[config.mk]
export PLATFORM = ihp-sg13g2
export DESIGN_NAME = prog_timer_flat
export DESIGN_NICKNAME = d
export VERILOG_FILES = /design/src/rtl/prog_timer_if.sv /design/src/rtl/prog_timer.sv /design/src/flat_wrapper.sv
export SDC_FILE = /design/constraint.sdc
export NUM_CORES = 1
export LEC_CHECK = 0
export ABC_AREA = 1
export ABC_CLOCK_PERIOD_IN_PS = 2900
export BUFFER_PORTS_ARGS = -buffer_cell sg13g2_buf_2
export CORE_MARGIN = 24
export CORE_UTILIZATION = 55
export CTS_BUF_LIST = sg13g2_buf_16
export CTS_CLUSTER_SIZE = 4
export DETAILED_ROUTE_END_ITERATION = 16
export GPL_ROUTABILITY_DRIVEN = 0
export PLACE_DENSITY = 0.8
export SYNTH_ARGS = -nofsm -noshare
export SYNTH_HDL_FRONTEND = slang
export SYNTH_SLANG_ARGS = --single-unit
[constraint.sdc]
create_clock -name clock -period 2.9 [get_ports clock]
set_input_delay 0.435 -clock clock [delete_from_list [all_inputs] [get_ports clock]]
set_output_delay 0.435 -clock clock [all_outputs]
set_load 0.1 [all_outputs]
[src/rtl/prog_timer_if.sv]
// Register-style control/status bundle for prog_timer.
// master drives prescale/load/mode/enable/irq_clear; slave returns toggled/expired/busy/irq.
interface prog_timer_if #(
    parameter int CHANNELS = 2,
    parameter int WIDTH    = 24,
    parameter int PRE_W    = 8
);
    logic [PRE_W-1:0]    prescale;
    logic [WIDTH-1:0]    load_value;
    logic [CHANNELS-1:0] ch_load;
    logic [CHANNELS-1:0] ch_periodic;
    logic [CHANNELS-1:0] ch_enable;
    logic [CHANNELS-1:0] irq_clear;
    logic [CHANNELS-1:0] toggled;
    logic [CHANNELS-1:0] expired;
    logic [CHANNELS-1:0] busy;
    logic [CHANNELS-1:0] irq_status;
    logic                irq;

    modport master (
        output prescale, load_value, ch_load, ch_periodic, ch_enable, irq_clear,
        input  toggled, expired, busy, irq_status, irq
    );

    modport slave (
        input  prescale, load_value, ch_load, ch_periodic, ch_enable, irq_clear,
        output toggled, expired, busy, irq_status, irq
    );
endinterface

[src/rtl/prog_timer.sv]
// Multi-channel programmable timer: shared free-running prescaler, per-channel down-counters.
// Ports: clock, reset_n (async low), bus (prog_timer_if.slave). Optional IRQ flags: TIMER_IRQ_EN.
module prog_timer #(
    parameter int CHANNELS = 2,
    parameter int WIDTH    = 24,
    parameter int PRE_W    = 8
) (
    input logic         clock,
    input logic         reset_n,
    prog_timer_if.slave bus
);
    typedef enum logic {IDLE, RUN} state_e;

    logic [PRE_W-1:0]    pre_cnt_q, pre_cnt_d;
    logic                tick;
    state_e              state_q  [CHANNELS];
    logic [WIDTH-1:0]    cnt_q    [CHANNELS];
    logic [WIDTH-1:0]    reload_q [CHANNELS];
    logic [CHANNELS-1:0] toggled_q;
    logic [CHANNELS-1:0] expired_q;
    logic [CHANNELS-1:0] exp_evt;
    logic [CHANNELS-1:0] busy_d;

    // >= so that lowering prescale while running takes effect at once
    assign tick      = (pre_cnt_q >= bus.prescale);
    assign pre_cnt_d = tick ? '0 : pre_cnt_q + 1'b1;

    // Expiry event; a load in the same cycle suppresses it
    always_comb begin
        exp_evt = '0;
        busy_d  = '0;
        for (int i = 0; i < CHANNELS; i++) begin
            busy_d[i]  = (state_q[i] == RUN);
            exp_evt[i] = (state_q[i] == RUN) && !bus.ch_load[i] && tick
                       && bus.ch_enable[i] && (cnt_q[i] == '0);
        end
    end

    always_ff @(posedge clock or negedge reset_n) begin
        if (!reset_n) begin
            pre_cnt_q <= '0;
            toggled_q <= '0;
            expired_q <= '0;
            for (int i = 0; i < CHANNELS; i++) begin
                state_q[i]  <= IDLE;
                cnt_q[i]    <= '0;
                reload_q[i] <= '0;
            end
        end else begin
            pre_cnt_q <= pre_cnt_d;
            expired_q <= exp_evt;
            for (int i = 0; i < CHANNELS; i++) begin
                unique case (state_q[i])
                    IDLE: begin
                        if (bus.ch_load[i]) begin
                            cnt_q[i]    <= bus.load_value;
                            reload_q[i] <= bus.load_value;
                            state_q[i]  <= RUN;
                        end
                    end
                    RUN: begin
                        if (bus.ch_load[i]) begin
                            cnt_q[i]    <= bus.load_value;
                            reload_q[i] <= bus.load_value;
                        end else if (tick && bus.ch_enable[i]) begin
                            if (cnt_q[i] != '0) begin
                                cnt_q[i] <= cnt_q[i] - 1'b1;
                            end else begin
                                toggled_q[i] <= ~toggled_q[i];
                                if (bus.ch_periodic[i]) begin
                                    cnt_q[i] <= reload_q[i];
                                end else begin
                                    state_q[i] <= IDLE;
                                end
                            end
                        end
                    end
                    default: state_q[i] <= IDLE;
                endcase
            end
        end
    end

    assign bus.toggled = toggled_q;
    assign bus.expired = expired_q;
    assign bus.busy    = busy_d;

`ifdef TIMER_IRQ_EN
    logic [CHANNELS-1:0] irq_status_q;

    // Set wins over a clear arriving in the same clock
    always_ff @(posedge clock or negedge reset_n) begin
        if (!reset_n) begin
            irq_status_q <= '0;
        end else begin
            irq_status_q <= (irq_status_q & ~bus.irq_clear) | exp_evt;
        end
    end

    assign bus.irq_status = irq_status_q;
    assign bus.irq        = |irq_status_q;
`else
    logic irq_clear_unused;

    assign irq_clear_unused = |bus.irq_clear;
    assign bus.irq_status   = '0;
    assign bus.irq          = 1'b0;
`endif
endmodule
[src/flat_wrapper.sv]
// flat-port wrapper written by rule: the top's interface ports become plain ports
module prog_timer_flat 
#(
    parameter int CHANNELS = 2,
    parameter int WIDTH    = 24,
    parameter int PRE_W    = 8
)
  (clock, reset_n, bus_prescale, bus_load_value, bus_ch_load, bus_ch_periodic, bus_ch_enable, bus_irq_clear, bus_toggled, bus_expired, bus_busy, bus_irq_status, bus_irq);
  prog_timer_if #(.CHANNELS(CHANNELS), .WIDTH(WIDTH), .PRE_W(PRE_W)) bus_i ();
  input logic clock;
  input logic reset_n;
  input wire logic [$bits(bus_i.prescale)-1:0] bus_prescale;
  input wire logic [$bits(bus_i.load_value)-1:0] bus_load_value;
  input wire logic [$bits(bus_i.ch_load)-1:0] bus_ch_load;
  input wire logic [$bits(bus_i.ch_periodic)-1:0] bus_ch_periodic;
  input wire logic [$bits(bus_i.ch_enable)-1:0] bus_ch_enable;
  input wire logic [$bits(bus_i.irq_clear)-1:0] bus_irq_clear;
  output wire logic [$bits(bus_i.toggled)-1:0] bus_toggled;
  output wire logic [$bits(bus_i.expired)-1:0] bus_expired;
  output wire logic [$bits(bus_i.busy)-1:0] bus_busy;
  output wire logic [$bits(bus_i.irq_status)-1:0] bus_irq_status;
  output wire logic [$bits(bus_i.irq)-1:0] bus_irq;
  assign bus_i.prescale = bus_prescale;
  assign bus_i.load_value = bus_load_value;
  assign bus_i.ch_load = bus_ch_load;
  assign bus_i.ch_periodic = bus_ch_periodic;
  assign bus_i.ch_enable = bus_ch_enable;
  assign bus_i.irq_clear = bus_irq_clear;
  assign bus_toggled = bus_i.toggled;
  assign bus_expired = bus_i.expired;
  assign bus_busy = bus_i.busy;
  assign bus_irq_status = bus_i.irq_status;
  assign bus_irq = bus_i.irq;
  prog_timer #(.CHANNELS(CHANNELS), .WIDTH(WIDTH), .PRE_W(PRE_W)) u_core (.clock(clock), .reset_n(reset_n), .bus(bus_i));
endmodule
* After elaboration in Yosys (flattened, before gate mapping)
Cells that the tools add are included.
** Operators by class
- $add $sub $neg :: 3
- Eq/ne operators :: 6
- Order comparisons :: 1
- Mux-type cells :: 25
- Bitwise logic cells :: 8
- Reduce and logical (&&, ||, !) cells :: 20
** Operator list (count)
- two-way mux 24 bit :: 10
- case mux 24 bit (2 select lines) :: 2
- zero test 24 bit :: 2
- nonzero test 24 bit :: 2
- subtractor 24 x 1 -> 24 bit (second input constant) :: 2
- logical AND 1 bit :: 10
- two-way mux 1 bit :: 10
- adder 8 x 1 -> 8 bit (second input constant) :: 1
- >= comparator 8 bit :: 1
- two-way mux 8 bit :: 1
- != test 4 bit (second input constant) :: 2
- inverter 1 bit :: 8
- AND reduction 4 bit :: 2
- != test 3 bit (second input constant) :: 2
- AND reduction 3 bit :: 2
- != test 2 bit (second input constant) :: 2
- case mux 1 bit (2 select lines) :: 2
- zero test 1 bit :: 2
** Storage, ports and cells
- Register bits after elaboration :: 110
- Bits of input ports :: 42

* Longest topological paths before layout
Gate-level depths: netlist of run 1.
- Depth in word-level cells :: 5
- Depth in mapped cells :: 19
- Mapped depth without buffers :: 17

* Least setup slack after synthesis of run 1
OpenSTA, ideal clock, no wires.
- Path kind :: flip-flop to flip-flop
- Start :: register u_core.cnt_q[24] (netlist name)
- End :: register u_core.cnt_q[45] (netlist name)
- Path slack :: 689 ps
- Data required time :: 2782 ps
- Data arrival time :: 2093 ps
- Setup time :: 118 ps
- Cell stages (with the launch flop) :: 17
- Cell sequence :: dfrbpq_1 nor2_2 nand4_1 nor3_2 nand3_1 nor3_2 nand3_1 nor3_2 nand3_1 nor3_2 nand3_1 nand3_1 buf_8 nand2_2 buf_8 nand2_2 nand2_2
** Between the ends
- Longest elaborated chain between the ends :: 5
- Elaborated cells between the ends (all ways) :: 8
- Classes of those cells :: add/sub (1); eq/ne (1); mux (4); reduce/logical (2)
** Ends and longest elaborated chain
- from (decl) :: RTL line prog_timer.sv:17 : logic [WIDTH-1:0] cnt_q [CHANNELS];
- from (signal, indexed assignment) :: RTL line prog_timer.sv:56 : cnt_q[i] <= bus.load_value;
- from (signal, indexed assignment) :: RTL line prog_timer.sv:63 : cnt_q[i] <= bus.load_value;
- from (signal, indexed assignment) :: RTL line prog_timer.sv:67 : cnt_q[i] <= cnt_q[i] - 1'b1;
- subtractor 24 x 1 -> 24 bit / nonzero test 24 bit (equally long branches) :: RTL line prog_timer.sv:67, prog_timer.sv:66
- two-way mux 24 bit :: RTL line prog_timer.sv:66 : if (cnt_q[i] != '0) begin
- two-way mux 24 bit :: RTL line prog_timer.sv:65 : end else if (tick && bus.ch_enable[i]) begin
- two-way mux 24 bit :: RTL line prog_timer.sv:62 : if (bus.ch_load[i]) begin
- case mux 24 bit (2 select lines) :: RTL line prog_timer.sv:53 : unique case (state_q[i])
Several ways; a longest one is shown, not always the timed one. The select of a mux whose other input is x is not followed.
A chain may end at the register's enable or synchronous reset.

* Worst setup path in the final report of run 1
- Start :: register u_core.cnt_q[0] (netlist name)
- End :: register u_core.cnt_q[17] (netlist name)
Same word-level chain as after synthesis.

==> summary.md, run 1 <==
| Metric | Value |
|---|---|
| DP HPWL | 16000 microns |
| Status | finished, violations left |
| WL final | 20700 microns |
| Post-route antenna net violation count | 0 |
| Antenna violations before repair | 0 |
| Final net count | around 900 |
| Final hold vios | 0 |
| Worst EP arrival | 2.75 ns |
| # H-tree levels | 4 |
| Num rows | 37 |
| Post-synth top area share | around half |
| CP most frequent cell | nor3_2 |
| First-pass iteration count of the detailed router | 4 |
| Crit. End Element | register |
| Post-route minimum period | ~2.6 ns |
| Hold Path Cell Cnt | 1 |
| Clock slew at reported path FFs | 0.03 ns |
| Delay of the slowest critical-path stage | 0.26 ns |
| Starting density of the core | between 50% and 60% |
| WHS Endpoint | u_core.bus.toggled[0] |
| Longest Clk Path Bufs | 2 |
| Critical-path cell list | nor2_2 > nand3_1 > nor3_2 > nand4_1 > nor3_2 > nand3_1 > nor3_2 > nand3_1 > nor3_2 > buf_1 > nand2_2 > buf_1 > o21ai_1 > nand2_1 > nand2_2 > nand2_1 |
| Die H | 191 microns |
| Tot GR Track Use | 7.76% |
| Crit path launch | u_core.cnt_q[0] |
| Crit Path Max Fanout | 7 |
| Slew HR | 89.3% |
| Final period util | 91.4% |
| Final setup TNS | 0 ns |
| Req. time, crit path | roughly 3.0 ns |
| Netlist Area Pre-Place | ~0.011 sq mm |
| Yosys warning total | 1 |
| Max Slew Vio Count | 0 |
| Drt wl/cell | roughly 24 microns |
| Hold-fix buffers, CTS | 0 |
| Layout area overhead | 12.4% |
| CP Class | register to register |
| Ranking of synthesized cells by area | dfrbpq_1, nand2_1, mux2_1 |
| Largest net degree at the start of global routing | 17 |
| Core area | 0.0199 sq mm |
| Min-Delay Startpoint | u_core.bus.toggled[0] |
| Maxcap violations | 0 |
| Reg2Reg Depth | 16 |
| Min-delay worst type | register to register |
| Global routing's busiest layer | Metal2 |
| Share of layout cells above drive strength 1 | about 17% |
| Worst Tran Pin Value | about 0.27 ns |
| Setup violations, final | 0 |
| Dominant delay contributor by cell family on the critical path | simple AND/OR/NAND/NOR gates |
| Clock Latency Late Sink | 0.21 ns |
| Initial DRC Count | 422 |
| CP Launch Type | register |
| Syn Area/Cell | 15.0 sq um |
| Metal2 Use GR | 21.0% |
| CTS tree | built |
| Commonest non-fill, non-tap cells in the layout | nand2_1, dfrbpq_1, inv_1, nand3_1, buf_1 |
| Num CTS Buffers | 17 |
| Drc violations | 0 |
| Worst Path Buf+Inv | 2 |
| Synth area leader | dfrbpq_1 |
| IO buf count | 45 |
| Commonest non-fill, non-tap cell in the layout | nand2_1 |
| Grt ovf | 0 |
| Fmax | 377 MHz |
| Number of global-route vias before repair | 5265 |
| Die area | 0.0364 sq mm |
| Metal4 usage | 0.172% |
| Hold_ws | 0.274 ns |
| Failing checks | max-fanout violations |
| Clock Tree Root | buf_16 |
| N_taps | 0 |
| # fillers | between 900 and 1000 |
| Synth unique cells | 23 |
| Lkg Pwr | 542 nW |
| CTS resizes | 0 |
| CTS sink cnt | 110 |
| Sequential area share after synthesis | 48.0% |
| Reg2Reg Launch Point | u_core.cnt_q[0] |
| Max-fanout violation count | 1 |
| Ant diodes | 0 |
| Pwr dens | around 340 mW/mm^2 |
| Global-route wire length before repair | between 30000 and 40000 microns |
| Clock Skews | 0.00283 ns |
| Post-synthesis cell count | 750 |
| R2R Setup Slk | 0.25 ns |
| DR vias/cell | 6.27 |
| FF-to-FF End | u_core.cnt_q[17] |
| Metal3 Use GR | 11.1% |
| Ports | 51 |
| Flops & latches, synth | 110 |
| Die X-Extent | 191 microns |
| Critical path's slowest cell | nand4_1 |
| VDD IR-drop max | roughly 0.02 V |
| RSZ-0062 raised after global routing | no |
| Routed vias | 5352 |
==> area by class of cell <==
cell class                 count  area (sq um)  area share (%)
clock inverter                 2          10.9          0.0863
multi-input combinational    537          5090            40.4
tie                            3          21.8           0.173
inverter                      65           354            2.81
clock buffer                  17           771            6.11
timing repair buffer         119           973            7.71
sequential                   110          5390            42.7
==> cells by family (layout without fill, tap and decap cells) <==
group                     Yosys count  after routing  share of synthesized area, %
AOI/OAI and AO/OA                 114            114                          9.33
xor gates and xnor gates            6              6                         0.776
buffers and inverters             102            203                          6.52
DFF                               110            110                          48.0
muxes                              42             42                          6.79
other                               1              3                        0.0647
and+or+nand+nor                   375            375                          28.5
==> registers in the layout, indices dropped and copies added (netlist names) <==
register,count
u_core.bus.toggled,2
u_core.bus.expired,2
u_core.reload_q,48
u_core.bus.busy,2
u_core.pre_cnt_q,8
u_core.cnt_q,48
==> synth_stat cells, drive strengths merged <==
| library cell | n |
|---|---|
| nor2 | 44 |
| o21ai | 57 |
| xnor2 | 1 |
| tielo | 1 |
| xor2 | 5 |
| nand4 | 2 |
| nor3 | 19 |
| inv | 65 |
| a22oi | 7 |
| nor2b | 1 |
| buf | 37 |
| mux2 | 42 |
| nand2b | 6 |
| or2 | 3 |
| a21oi | 50 |
| dfrbpq | 110 |
| nand3 | 65 |
| nand2 | 235 |
==> worst max path at each step <==
stage | depth (start not counted) | to
finish | 16 | u_core.cnt_q[17]
global route | 15 | u_core.cnt_q[12]
CTS | 15 | u_core.cnt_q[30]
detailed placement | 15 | u_core.cnt_q[30]
global placement | 16 | u_core.cnt_q[8]
floorplan | 16 | u_core.cnt_q[45]
==> per-layer routing <==
metal   vias to the layer above  part of all wire (%)  routed length, microns
Metal5                        -                     0                       0
Metal4                        0                   4.6                     956
Metal3                      185                    40                    8260
Metal2                     2431                    55                   11500
Metal1                     2736                     -                       -
==> power breakdown <==
| group | internal (mW) | switching [mW] |
|---|---|---|
| sequential | 2.34 | 0.127 |
| combinational | 0.253 | 0.355 |
| clock | 0.848 | 0.420 |
| total | 3.45 | 0.902 |
==> worst reg2reg max path, stage by stage (launching register included) <==
cell and delay [ns]:
dfrbpq_1 0.22, nor2_2 0.08, nand3_1 0.13, nor3_2 0.16, nand4_1 0.26, nor3_2 0.15
nand3_1 0.22, nor3_2 0.17, nand3_1 0.18, nor3_2 0.12, buf_1 0.15, nand2_2 0.16
buf_1 0.19, o21ai_1 0.13, nand2_1 0.10, nand2_2 0.05, nand2_1 0.05
==> stage by stage <==
stage                     cell area [sq um]  utilization, %  std cells  worst slack, ns  power (mW)
after detailed placement              11800            59.2        831            0.281        3.08
after global placement                11800            59.2        831            0.378        3.04
after CTS                             12600            63.1        850            0.259        4.35
after floorplan                       11200               -        752            0.689        2.91
final                                 12600            63.3        853            0.250        4.35
after global routing                  12600            63.3        853           0.0194        4.50
==> what timing repair did <==
action / in CTS / in global routing
setup buffers: 0 / 3
endpoints found under the setup margin: 0 / 22
hold endpoints to repair: 0 / 0
Note: power is estimated with default switching activity, not from simulation.
==> run 2: changes to the inputs <==
--- a/config.mk
+++ b/config.mk
@@ -14,6 +14,7 @@
 export CTS_CLUSTER_SIZE = 4
 export DETAILED_ROUTE_END_ITERATION = 16
 export GPL_ROUTABILITY_DRIVEN = 0
+export MAX_ROUTING_LAYER = Metal4
 export PLACE_DENSITY = 0.8
 export SYNTH_ARGS = -nofsm -noshare
 export SYNTH_HDL_FRONTEND = slang
==> run 2 against run 1 <==
Against the previous run:
- the flow still finishes with violations (max-fanout violations)
- clock power barely moved
- design area stayed put
- via count increased by 0.41%
- maximum frequency grew 1.1%
- global-route usage up 3.0 points
- sequential share of layout area unchanged
- flip-flop and latch count did not move
- routed wire length hardly changed
- clock skew rose by 0.0024 ns
==> summary.md, run 2 (synthesized netlist as in run 1, its figures left out) <==
| Metric | Value |
|---|---|
| Req. time, crit path | 2.99 ns |
| Lkg Pwr | approximately 540 nW |
| Max-fanout violation count | 1 |
| Post-route antenna net violation count | 0 |
| Commonest non-fill, non-tap cell in the layout | nand2_1 |
| CTS sink cnt | 110 |
| Grt ovf | 0 |
| Starting density of the core | a little under three fifths |
| Core area | 0.0199 sq mm |
| First-pass iteration count of the detailed router | 5 |
| Number of global-route vias before repair | 5293 |
| Crit. End Element | register |
| Largest net degree at the start of global routing | 17 |
| Clock Skews | 0.00523 ns |
| Tot Pwr | roughly 4.4 mW |
| Worst EP arrival | between 2 and 3 ns |
| Fmax | around 380 MHz |
| Worst Tran Pin Value | 0.271 ns |
| Final setup TNS | 0 ns |
| Tot GR Track Use | 10.8% |
| Status | finished, violations left |
| Share of layout cells above drive strength 1 | 17.0% |
| Antenna violations before repair | 0 |
| # fillers | 990 |
| Final period util | 90.4% |
| RSZ-0062 raised after global routing | no |
| Commonest non-fill, non-tap cells in the layout | nand2_1, dfrbpq_1, inv_1, nand3_1, buf_1 |
| Clock Tree Root | buf_16 |
| Failing checks | max-fanout violations |
| Routed vias | ~5400 |
| Drc violations | 0 |
| Num rows | 37 |
| Register area | approximately 0.0054 sq mm |
| Layout area overhead | 12.4% |
| Clock Latency Late Sink | 0.21 ns |
| Final net count | 895 |
| # H-tree levels | 4 |
| Ports | between 50 and 60 |
| Final hold vios | 0 |
| Pwr dens | between 300 and 400 mW/mm^2 |
| IO buf count | 45 |
| Area of the multi-input gates | 0.00509 sq mm |
| N_taps | 0 |
| WL final | 20700 microns |
| Fin util | 63.3% |
| Die area | roughly 0.036 sq mm |
| Longest Clk Path Bufs | 2 |
| Min-delay worst type | register to register |
| Die X-Extent | 191 microns |
| Num CTS Buffers | 17 |
| Maxcap violations | 0 |
| CP Launch Type | register |
| Post-route minimum period | approximately 2.6 ns |
| Crit Path Max Fanout | 7 |
| Ant diodes | 0 |
| CP Class | register to register |
| Clock slew at reported path FFs | 0.03 ns |
| Global-route wire length before repair | 33400 microns |
| CTS tree | built |
| Initial DRC Count | 377 |
| VDD IR-drop max | 0.0203 V |
| Slew HR | 89.2% |
| DP HPWL | 16000 microns |
| Die H | 191 microns |
| DR vias/cell | 6.30 |
| Largest regs | u_core.cnt_q: 48 flops, u_core.reload_q: 48 flops, u_core.pre_cnt_q: 8 flops |
| Max Slew Vio Count | 0 |
| Drt wl/cell | 24.2 microns |
| Setup violations, final | 0 |
==> run 2: cell type report <==
cell class | count | area share [%]
Clock inverter | 2 | 0.0863
Clock buffer | 17 | 6.11
Timing Repair Buffer | 119 | 7.71
Sequential cell | 110 | 42.7
Multi-Input combinational cell | 537 | 40.4
Inverter | 65 | 2.81
Tie cell | 3 | 0.173
==> run 2: worst paths after layout <==
path                                       start               endpoint  slack (ns)  cells past startpoint
setup / recovery                 u_core.cnt_q[0]       u_core.cnt_q[17]        0.28                     16
hold / removal             u_core.bus.toggled[0]  u_core.bus.toggled[0]        0.27                      1
setup reg to reg                 u_core.cnt_q[0]       u_core.cnt_q[17]        0.28                     16
hold reg to reg            u_core.bus.toggled[0]  u_core.bus.toggled[0]        0.27                      1
max in group asynchronous                reset_n    u_core.pre_cnt_q[6]        1.70                      4
min in group asynchronous                reset_n       u_core.cnt_q[10]        0.48                      1
==> run 2: repair_timing <==
item	in CTS	in global routing
resized for setup	0	0
setup buffers	0	3
endpoints found under the setup margin	0	22
hold buffers	0	0
==> run 2: worst max-delay path, cell delays in order (launching register included) <==
cell and delay (ns):
dfrbpq_1 0.22, nor2_2 0.08, nand3_1 0.13, nor3_2 0.16, nand4_1 0.26, nor3_2 0.15, nand3_1 0.22, nor3_2 0.17
nand3_1 0.18, nor3_2 0.11, buf_1 0.15, nand2_2 0.15, buf_1 0.19, o21ai_1 0.13, nand2_1 0.10, nand2_2 0.05
nand2_1 0.05
==> run 2: power by group <==
group / total (mW) / internal (mW) / switching (mW)
logic: 0.608 / 0.253 / 0.355
registers: 2.47 / 2.34 / 0.128
clock network: 1.27 / 0.848 / 0.421
==> run 2: layer usage <==
metal	GRT usage, %	wire length (microns)
Metal2	21.2	11300
Metal3	10.9	8250
Metal4	0.172	1090
Metal5	-	0
==> run 2: per-stage QoR <==
| step | area (sq um) | setup slack (ns) | cells | hold WS [ns] |
|---|---|---|---|---|
| 2_1_floorplan | 11200 | 0.689 | 752 | 0.260 |
| 3_3_place_gp | 11800 | 0.378 | 831 | 0.266 |
| 3_5_place_dp | 11800 | 0.281 | 831 | 0.270 |
| 4_1_cts | 12600 | 0.259 | 850 | 0.277 |
| 5_1_grt | 12600 | 0.0180 | 853 | 0.284 |
| 6_report | 12600 | 0.278 | 853 | 0.275 |
==> run 3: changes to the inputs <==
--- a/config.mk
+++ b/config.mk
@@ -6,7 +6,7 @@
 export NUM_CORES = 1
 export LEC_CHECK = 0
 export ABC_AREA = 1
-export ABC_CLOCK_PERIOD_IN_PS = 2900
+export ABC_CLOCK_PERIOD_IN_PS = 2940
 export BUFFER_PORTS_ARGS = -buffer_cell sg13g2_buf_2
 export CORE_MARGIN = 24
 export CORE_UTILIZATION = 55
==> constraint.sdc (replaced) <==
create_clock -name clock -period 2.94 [get_ports clock]
set_input_delay 0.441 -clock clock [delete_from_list [all_inputs] [get_ports clock]]
set_output_delay 0.441 -clock clock [all_outputs]
set_load 0.1 [all_outputs]
==> run 3 against run 2 <==
Against the previous run:
- combinational power down 1%
- maximum frequency is 4.9% lower
- highest routed layer unchanged
- core utilization barely moved
- the run still ends with max-fanout violations unresolved
==> summary.md, run 3 (synthesized netlist as in run 1, its figures left out) <==
| Metric | Value |
|---|---|
| Metal3 Use GR | 11.0% |
| IO buf count | 45 |
| Fin util | 63.2% |
| Tot GR Track Use | 10.8% |
| CTS tree | built |
| Ports | 51 |
| Global routing's busiest layer | Metal2 |
| CTS resizes | 0 |
| VDD IR-drop max | 0.00759 V |
| Final net count | 897 |
| Largest regs | u_core.cnt_q: 48 flops, u_core.reload_q: 48 flops, u_core.pre_cnt_q: 8 flops |
| Failing checks | max-fanout violations |
| # H-tree levels | 4 |
| Comb pwr share | 14.0% |
| Share of layout cells above drive strength 1 | 16.5% |
| First-pass iteration count of the detailed router | 5 |
| Initial DRC Count | around 380 |
| Num CTS Buffers | 17 |
| Hold_ws | 0.272 ns |
| Number of global-route vias before repair | ~5300 |
| CP Class | register to register |
| Starting density of the core | 56.3% |
| # fillers | 985 |
| Slew HR | about 89% |
| Die H | 191 microns |
| DP HPWL | 15800 microns |
| Req. time, crit path | 3.04 ns |
| Largest net degree at the start of global routing | 17 |
| Commonest non-fill, non-tap cell in the layout | nand2_1 |
| Post-route non-filler standard cell count | 855 |
| Clock Tree Root | buf_16 |
| Metal2 Use GR | 21.4% |
| Setup violations, final | 0 |
| WL Metal3 | 8430 microns |
| Final hold vios | 0 |
| Lkg Pwr | 544 nW |
| Worst Tran Pin Value | 0.268 ns |
| Min-delay worst type | register to register |
| Die area | 0.0364 sq mm |
| Drt wl/cell | 24.2 microns |
| Commonest non-fill, non-tap cells in the layout | nand2_1, dfrbpq_1, buf_1, inv_1, nand3_1 |
| Max-fanout violation count | 1 |
| Antenna violations before repair | 0 |
| Placed cells | 830 |
| Sequential power share | 56.7% |
| DR vias/cell | 6.35 |
| CTS sink cnt | between 100 and 150 |
| Final period util | 93.7% |
| Pwr dens | 341 mW/mm^2 |
| Metal4 wire length | just under 900 microns |
| Core area | about 0.02 sq mm |
| Post-route antenna net violation count | 0 |
| Clk pwr share | 29.3% |
| Routed vias | approximately 5400 |
| Metal4 usage | 0% |
| Post-route minimum period | 2.76 ns |
| Crit. End Element | register |
| WL Metal2 | ~11000 microns |
| Worst EP arrival | 2.85 ns |
| Maxcap violations | 0 |
| Die X-Extent | around 190 microns |
| Ant diodes | 0 |
| Fmax | 363 MHz |
| Grt ovf | 0 |
| Status | finished, violations left |
| CP Launch Type | register |
| WL final | 20700 microns |
| Tot Pwr | 4.30 mW |
| Max Slew Vio Count | 0 |
| Drc violations | 0 |
| N_taps | 0 |
| Clock slew at reported path FFs | 0.03 ns |
| Longest Clk Path Bufs | 2 |
| Cell Int Power | 3.40 mW |
| Crit Path Max Fanout | 8 |
| Layout area overhead | 12.4% |
| Clock Latency Late Sink | 0.22 ns |
| Sw frac | 20.9% |
| Global-route wire length before repair | 33400 microns |
| Clock Skews | 0.0115 ns |
| Switching pwr | 0.901 mW |
| Num rows | 37 |
[run 3: power groups by stage]
stage          sequential [mW]  clock, mW  combinational (mW)
2_1_floorplan             2.42          0               0.452
3_3_place_gp              2.44          0               0.558
3_5_place_dp              2.45          0               0.587
4_1_cts                   2.44       1.27               0.594
5_1_grt                   2.46       1.32               0.676
6_report                  2.44       1.26               0.602
[run 3: metal layers]
| layer | share of wire (%) | up-vias |
|---|---|---|
| Metal3 | 41 | 194 |
| Metal4 | 4.3 | 0 |
| Metal1 | - | 2732 |
| Metal2 | 55 | 2499 |
| Metal5 | 0 | - |
[run 3: worst paths after layout]
path / from / endpoint / slack (ns) / cells past startpoint
worst max register to register: u_core.cnt_q[24] / u_core.cnt_q[32] / 0.18 / 17
worst min-delay path: u_core.bus.toggled[0] / u_core.bus.toggled[0] / 0.27 / 1
worst max-delay path: u_core.cnt_q[24] / u_core.cnt_q[32] / 0.18 / 17
max in group asynchronous: reset_n / u_core.reload_q[1] / 1.72 / 4
worst min register to register: u_core.bus.toggled[0] / u_core.bus.toggled[0] / 0.27 / 1
min in group asynchronous: reset_n / u_core.reload_q[8] / 0.47 / 1
[run 3: final cells by class]
class	instances	area, sq um	area share, %
flip-flops and latches	110	5390	42.7
multi-input cells	537	5090	40.4
clock inverters	2	10.9	0.0863
tie cells	3	21.8	0.173
inverters	65	354	2.81
clock buffers	17	771	6.12
repair buffers	121	969	7.68
[run 3: what timing repair did]
item | CTS | global route
endpoints found under the setup margin | 0 | 20
hold buffers | 0 | 0
setup buffers | 0 | 6
[run 3: metrics by stage]
stage          TNS [ns]  setup slack, ns  instance area [sq um]
5_1_grt          -0.134          -0.0290                  12600
2_1_floorplan         0            0.729                  11200
3_3_place_gp          0            0.386                  11800
6_report              0            0.184                  12600
4_1_cts               0           0.0837                  12600
3_5_place_dp          0            0.112                  11800
[run 3: critical path, cell delays in order (launching register included)]
cell      delay, ns
dfrbpq_1       0.23
nor2_2         0.10
nand4_1        0.10
buf_2          0.12
nor3_2         0.11
nand3_1        0.23
nor3_2         0.18
nand3_1        0.19
nor3_2         0.18
nand3_1        0.19
nor3_2         0.15
nand3_1        0.14
nand3_1        0.09
buf_2          0.13
buf_2          0.11
buf_1          0.17
nand3_1        0.15
nand2_2        0.06
